<file path="src/rtl/ifu_brchmis_rcv.sv">
// ---------------------------------------------------------------------------
// ifu_brchmis_rcv
//
// IFU side of the EXU branch-mispredict flush interface. The block owns the
// fetch PC and issues sequential fetch requests, with at most one
// outstanding. Each fetched instruction goes into a single output register
// for decode. A flush redirects the PC to op1 + op2. Any fetch response still
// in flight when the flush arrives is consumed and thrown away.
//
// Ports
//   clk, rst_n                 clock, asynchronous active-low reset
//   brchmis_flush_req/ack      flush handshake (ack = req, always ready)
//   brchmis_flush_add_op1/op2  redirect target adder operands
//   ifu_req_valid/ready/pc     fetch request channel
//   ifu_rsp_valid/ready/instr  fetch response channel
//   ifu_o_valid/ready/pc/ir    instruction output to decode
//   ifu_brchmis_cnt            saturating flush counter (BRCHMIS_CNT_EN only)
//
// Optional build macro: BRCHMIS_CNT_EN adds the flush counter and its port.
// ---------------------------------------------------------------------------
`ifndef PC_SIZE
`define PC_SIZE 32
`endif

module ifu_brchmis_rcv #(
    parameter logic [`PC_SIZE-1:0] RESET_PC = 32'h8000_0000,
    parameter int                  INSTR_W  = 32
) (
    input  logic                clk,
    input  logic                rst_n,
    input  logic                brchmis_flush_req,
    output logic                brchmis_flush_ack,
    input  logic [`PC_SIZE-1:0] brchmis_flush_add_op1,
    input  logic [`PC_SIZE-1:0] brchmis_flush_add_op2,
    output logic                ifu_req_valid,
    input  logic                ifu_req_ready,
    output logic [`PC_SIZE-1:0] ifu_req_pc,
    input  logic                ifu_rsp_valid,
    output logic                ifu_rsp_ready,
    input  logic [INSTR_W-1:0]  ifu_rsp_instr,
    output logic                ifu_o_valid,
    input  logic                ifu_o_ready,
    output logic [`PC_SIZE-1:0] ifu_o_pc,
    output logic [INSTR_W-1:0]  ifu_o_ir
`ifdef BRCHMIS_CNT_EN
    ,
    output logic [31:0]         ifu_brchmis_cnt
`endif
);

    typedef enum logic [1:0] {
        S_REQ     = 2'd0,
        S_RSP     = 2'd1,
        S_DISCARD = 2'd2
    } state_t;

    state_t              state, state_nxt;
    logic [`PC_SIZE-1:0] pc_r;
    logic [`PC_SIZE-1:0] flush_target;
    logic                flush;
    logic                rsp_take;   // response captured into the output register

    // The IFU is always able to accept a flush.
    assign flush             = brchmis_flush_req;
    assign brchmis_flush_ack = brchmis_flush_req;

    // Carry out of the adder is dropped; there is no alignment check.
    assign flush_target = brchmis_flush_add_op1 + brchmis_flush_add_op2;
    assign ifu_req_pc   = pc_r;

    always_comb begin
        state_nxt     = state;
        ifu_req_valid = 1'b0;
        ifu_rsp_ready = 1'b0;
        rsp_take      = 1'b0;
        case (state)
            S_REQ: begin
                // A flush suppresses the request so that the stale PC is never issued.
                ifu_req_valid = ~flush;
                if (!flush && ifu_req_ready)
                    state_nxt = S_RSP;
            end
            S_RSP: begin
                // One-entry output register with no bypass: take the response
                // only when the slot is free or is being drained this cycle.
                ifu_rsp_ready = ~ifu_o_valid | ifu_o_ready;
                if (ifu_rsp_valid && ifu_rsp_ready) begin
                    state_nxt = S_REQ;
                    rsp_take  = ~flush;
                end else if (flush) begin
                    state_nxt = S_DISCARD;
                end
            end
            S_DISCARD: begin
                // Consume the stale response. A further flush here only
                // moves the target. If the stale response completes in the
                // same cycle, nothing is left outstanding, so fetching resumes.
                ifu_rsp_ready = 1'b1;
                if (ifu_rsp_valid)
                    state_nxt = S_REQ;
            end
            default: state_nxt = S_REQ;
        endcase
    end

    always_ff @(posedge clk or negedge rst_n) begin
        if (!rst_n)
            state <= S_REQ;
        else
            state <= state_nxt;
    end

    // A flush takes priority over the sequential PC advance and the output load.
    always_ff @(posedge clk or negedge rst_n) begin
        if (!rst_n) begin
            pc_r        <= RESET_PC;
            ifu_o_valid <= 1'b0;
            ifu_o_pc    <= '0;
            ifu_o_ir    <= '0;
        end else if (flush) begin
            pc_r        <= flush_target;
            ifu_o_valid <= 1'b0;
        end else if (rsp_take) begin
            pc_r        <= pc_r + `PC_SIZE'(4);
            ifu_o_valid <= 1'b1;
            ifu_o_pc    <= pc_r;
            ifu_o_ir    <= ifu_rsp_instr;
        end else if (ifu_o_ready) begin
            ifu_o_valid <= 1'b0;
        end
    end

`ifdef BRCHMIS_CNT_EN
    always_ff @(posedge clk or negedge rst_n) begin
        if (!rst_n)
            ifu_brchmis_cnt <= '0;
        else if (brchmis_flush_req && brchmis_flush_ack && ifu_brchmis_cnt != 32'hFFFF_FFFF)
            ifu_brchmis_cnt <= ifu_brchmis_cnt + 32'd1;
    end
`endif

endmodule

</file>
<file path="config.mk">
export PLATFORM = asap7
export DESIGN_NAME = ifu_brchmis_rcv
export DESIGN_NICKNAME = d
export VERILOG_FILES = /design/src/rtl/ifu_brchmis_rcv.sv
export SDC_FILE = /design/constraint.sdc
export NUM_CORES = 1
export LEC_CHECK = 0
export ABC_AREA = 1
export BUFFER_PORTS_ARGS = -buffer_cell BUFx3_ASAP7_75t_R
export CORE_MARGIN = 1
export CORE_UTILIZATION = 46
export CORNER = BC
export CTS_CLUSTER_DIAMETER = 50
export CTS_CLUSTER_SIZE = 24
export DETAILED_ROUTE_END_ITERATION = 12
export PLACE_DENSITY = 0.7
export SLEW_MARGIN = 20
export SYNTH_ARGS = -nofsm -noshare
export SYNTH_HDL_FRONTEND = slang
export SYNTH_SLANG_ARGS = --single-unit
</file>
<file path="constraint.sdc">
# times in ps, capacitances in fF
create_clock -name clk -period 290 [get_ports clk]
set_input_delay 29 -clock clk [delete_from_list [all_inputs] [get_ports clk]]
set_output_delay 29 -clock clk [all_outputs]
set_load 3 [all_outputs]
</file>
==> out/summary.log <==
INFO  status         run_status=finished, final reports clean
INFO  logic_synthesis syn-mean-instance-area=0.122um^2
INFO  route          m4_wirelength=323um
INFO  setup_path     regToRegStartpoint=state[0]
INFO  route          wl_m2=1140um
INFO  route          route.detailed.wl_per_inst=1.91um
INFO  route          highest-signal-layer=M5
INFO  clocking       max-clock-path-buffers=2
INFO  timing         post-route-period-util=90.1%
INFO  setup_path     crit_path_end_kind=flip-flop
INFO  setup_path     critical_path.slowest_cell=BUFx3
INFO  floorplan      io-pin-count=202
INFO  timing         finalWorstPathRequiredPeriod=261ps
INFO  clocking       post_cts_resize_count=0
INFO  timing         fin_tns_setup=0ps
INFO  global_route   via_count_of_the_first_global_routing_pass=9,191
INFO  global_route   globalRoute.totalOverflow=0
INFO  worst_hold_path worstHoldStart=brchmis_flush_add_op2[0]
INFO  logic_synthesis syn-instance-count=1,065
INFO  route          via_count=10,032
INFO  setup_path     worstPathMaxFanout=67
INFO  worst_hold_path worst_hold_path.num_cells=3
INFO  global_route   grt_use_total=10.0%
INFO  setup_path     r2r-end=ifu_req_pc[27]
INFO  clocking       tritoncts=built
INFO  pwr            internal_power_of_the_cells=1580uW
INFO  global_route   grt_start_max_net_pins=68
INFO  floorplan      die_w=18.8um
INFO  setup_path     critPathRequiredTime=335ps
INFO  logic_synthesis syn_area=129um^2
INFO  timing         timing.final.max_slew_violations=0
INFO  pwr            sequentialPowerShare=31.5%
INFO  worst_hold_path worstHoldEndpoint=ifu_req_pc[0]
INFO  final_layout   num-fill-cells=1,630
INFO  setup_path     timing_worst_setup_path_type=reg2reg
INFO  timing         setup_repair_after_global_routing_missed_its_margin=false
INFO  route          drt-vias-per-instance=6.62
INFO  timing         slew_at_the_pin_closest_to_its_max_slew_limit=142ps
INFO  placement      gp_congestion=0.569
INFO  setup_path     largest_delay_share_family_worst_path=buffers and inverters
INFO  timing         max_freq=3830MHz
INFO  floorplan      fp.dieArea=353um^2
INFO  pwr            clkPwrFrac=11.8%
INFO  final_layout   post_route_standard_cell_area_excluding_fillers=158um^2
INFO  route          remaining_drc_errors=0
INFO  final_layout   most-common-layout-cells=208 x BUFx3, 155 x INVx1, 133 x NAND2x1
INFO  timing         fin_skew=3.58ps
INFO  placement      buffer_ports.inserted=201
INFO  setup_path     reg2regPathDepth=9
INFO  setup_path     max_stage_delay=55ps
INFO  placement      dp_area=153um^2
INFO  clocking       htree_levels=3
INFO  clocking       clock_edge_transition_at_the_registers_on_the_reported_setup_and_hold_paths=23ps
INFO  timing         final_hold_viol_count=0
INFO  pwr            switching_share=42.2%
INFO  logic_synthesis yosysUniqueCellTypes=42
INFO  final_layout   areaGrowthSynthToFinish=21.8%
INFO  logic_synthesis yosysSeqAreaShare=29.0%
INFO  route          detailroute.wirelength.m3=1350um
INFO  route          ant_nets=0
INFO  clocking       numCtsBuffers=9
INFO  pwr            cellPowerDensity=17,300nW/um^2
INFO  clocking       clock-root-buffer=BUFx4
INFO  pwr            switching_power=1150uW
INFO  timing         timing.final.setup_violations=0
INFO  clocking       numClockSinks=99
INFO  final_layout   layout_commonest_cell=BUFx3
INFO  worst_hold_path min-delay-path-class=in2reg
INFO  clocking       clk-insertion-delay-late=50ps
INFO  route          wl=2900um
INFO  logic_synthesis yosysWarnings=1
INFO  setup_path     critical_path_buffers_and_inverters=3
INFO  floorplan      num_rows=61
INFO  setup_path     timing.critical_path.from_type=flip-flop
INFO  final_layout   proportion_of_layout_cells_with_a_drive_suffix_above_1=30.4%
INFO  floorplan      start_util=47.0%
INFO  floorplan      core-area=276um^2
INFO  setup_path     timing.reg2reg.setup_slack=29ps
INFO  setup_path     worst-endpoint-arrival=306ps
INFO  floorplan      floorplan.die.height=18.8um
INFO  timing         max_slew_margin=55.6%
INFO  pwr            combinationalPowerShare=56.6%
INFO  final_layout   final_nets=1,491
INFO  flow_run       max_cap_viol_count=0
INFO  setup_path     ordered_list_of_cells_on_the_worst_path=INVx1 > AND3x2 > BUFx3 > AND3x1 > INVx1 > NOR3x1 > OAI21x1 > AOI21x1 > AOI21x1
INFO  placement      placed_cells=1,463
INFO  logic_synthesis synth_seq_cells=99
INFO  pwr            leakage=0.0848uW
INFO  route          detail_route.iter0.violations=180
INFO  global_route   grt_pass1_wl=4560um
INFO  placement      post-dp-hpwl=2370um
INFO  route          drt-pass1-iter-count=3
INFO  final_layout   num_antenna_cells=0
INFO  pwr            vdd_ir_drop_max=4.79mV
INFO  final_layout   number_of_non_filler_instances_in_the_completed_layout=1,515
Yosys cell counts, drive strengths merged:
cell type	instances	area share [%]
AOI221	2	0.32
DFFASRHQN	99	29
INV	171	6.0
OR3	1	0.068
FA	1	0.16
AOI21	97	8.7
AO32	3	0.27
AND4	1	0.079
TIEHI	1	0.034
AND2	25	1.7
XNOR2	25	3.1
AO21	95	6.4
OR4	4	0.32
NAND3	11	1.5
AOI22	3	0.34
OA211	3	0.27
NOR3	8	0.99
OR2	4	0.27
OA21	17	1.3
AND5	1	0.090
OAI21	78	7.0
BUF	33	2.2
NAND2	148	11
OAI22	1	0.11
NOR2	117	8.6
AOI211	3	0.41
AND3	74	5.1
XOR2	39	4.9
final cells by class:
cell class                      count  area, um^2  share of cell area, %
Multi-Input combinational cell    761        81.3                   51.5
Sequential cell                    99        37.5                   23.8
Timing Repair Buffer              247        21.3                   13.5
Inverter                          171        7.81                   4.96
Tie cell                           99        4.33                   2.75
Tap cell                          122        3.56                   2.26
Clock buffer                       12        1.56                  0.989
Clock inverter                      4       0.350                  0.222
power groups by stage:
stage	Sequential [uW]	Clock, uW	Combinational (uW)
after detailed placement	879	0	1540
final	862	324	1550
after global routing	872	342	1620
after floorplan	868	0	1060
after CTS	863	330	1550
after global placement	876	0	1530
stage by stage:
stage	hold WS (ps)	util [%]	power [uW]	setup WS (ps)
floorplan	3.21	-	1930	74.1
global placement	40.8	55.5	2410	47.2
detailed placement	40.8	55.5	2420	44.0
CTS	1.11	57.2	2750	40.2
global route	0.132	57.2	2830	16.5
finish	3.18	57.2	2740	28.7
layer usage:
metal  vias to the layer above  global-route usage [%]
M1                        3961                       -
M2                        5396                    24.8
M3                         590                    19.3
M4                          85                    2.77
M5                           0                    2.20
M6                           0                       0
M7                           -                       0
kinds of logic after synthesis:
| group | count (synthesis) | share of synthesized area [%] |
|---|---|---|
| AO/OA/AOI/OAI | 302 | 25.2 |
| XOR/XNOR | 64 | 7.96 |
| adder cells (fa/ha/maj) | 1 | 0.158 |
| buffers and inverters | 204 | 8.21 |
| flip-flops | 99 | 29.0 |
| other | 1 | 0.0338 |
| AND/OR/NAND/NOR | 394 | 29.4 |
sequential cells by signal (all words and copies together), names as in the netlist:
signal,cells
ifu_req_pc,32
ifu_o_ir,32
ifu_o_valid,1
ifu_o_pc,32
state,2
worst max-delay path by stage:
stage | from | end | slack [ps] | cells after the start
2_1_floorplan | brchmis_flush_add_op1[0] | ifu_req_pc[26] | 74 | 12
3_5_place_dp | brchmis_flush_add_op1[0] | ifu_req_pc[26] | 44 | 13
5_1_grt | state[0] | ifu_req_pc[27] | 16 | 9
3_3_place_gp | brchmis_flush_add_op1[0] | ifu_req_pc[26] | 47 | 13
6_report | state[0] | ifu_req_pc[27] | 29 | 9
4_1_cts | state[0] | ifu_req_pc[27] | 40 | 9
tightest hold or removal path, stage by stage:
cell	delay [ps]
BUFx3	10
OA21x2	16
AO21x1	12
timing repair:
action / CTS / global route
setup buffers: 0 / 0
endpoints found under the hold margin: 62 / 4
hold buffers: 35 / 1
(Power assumes the default switching activity.)
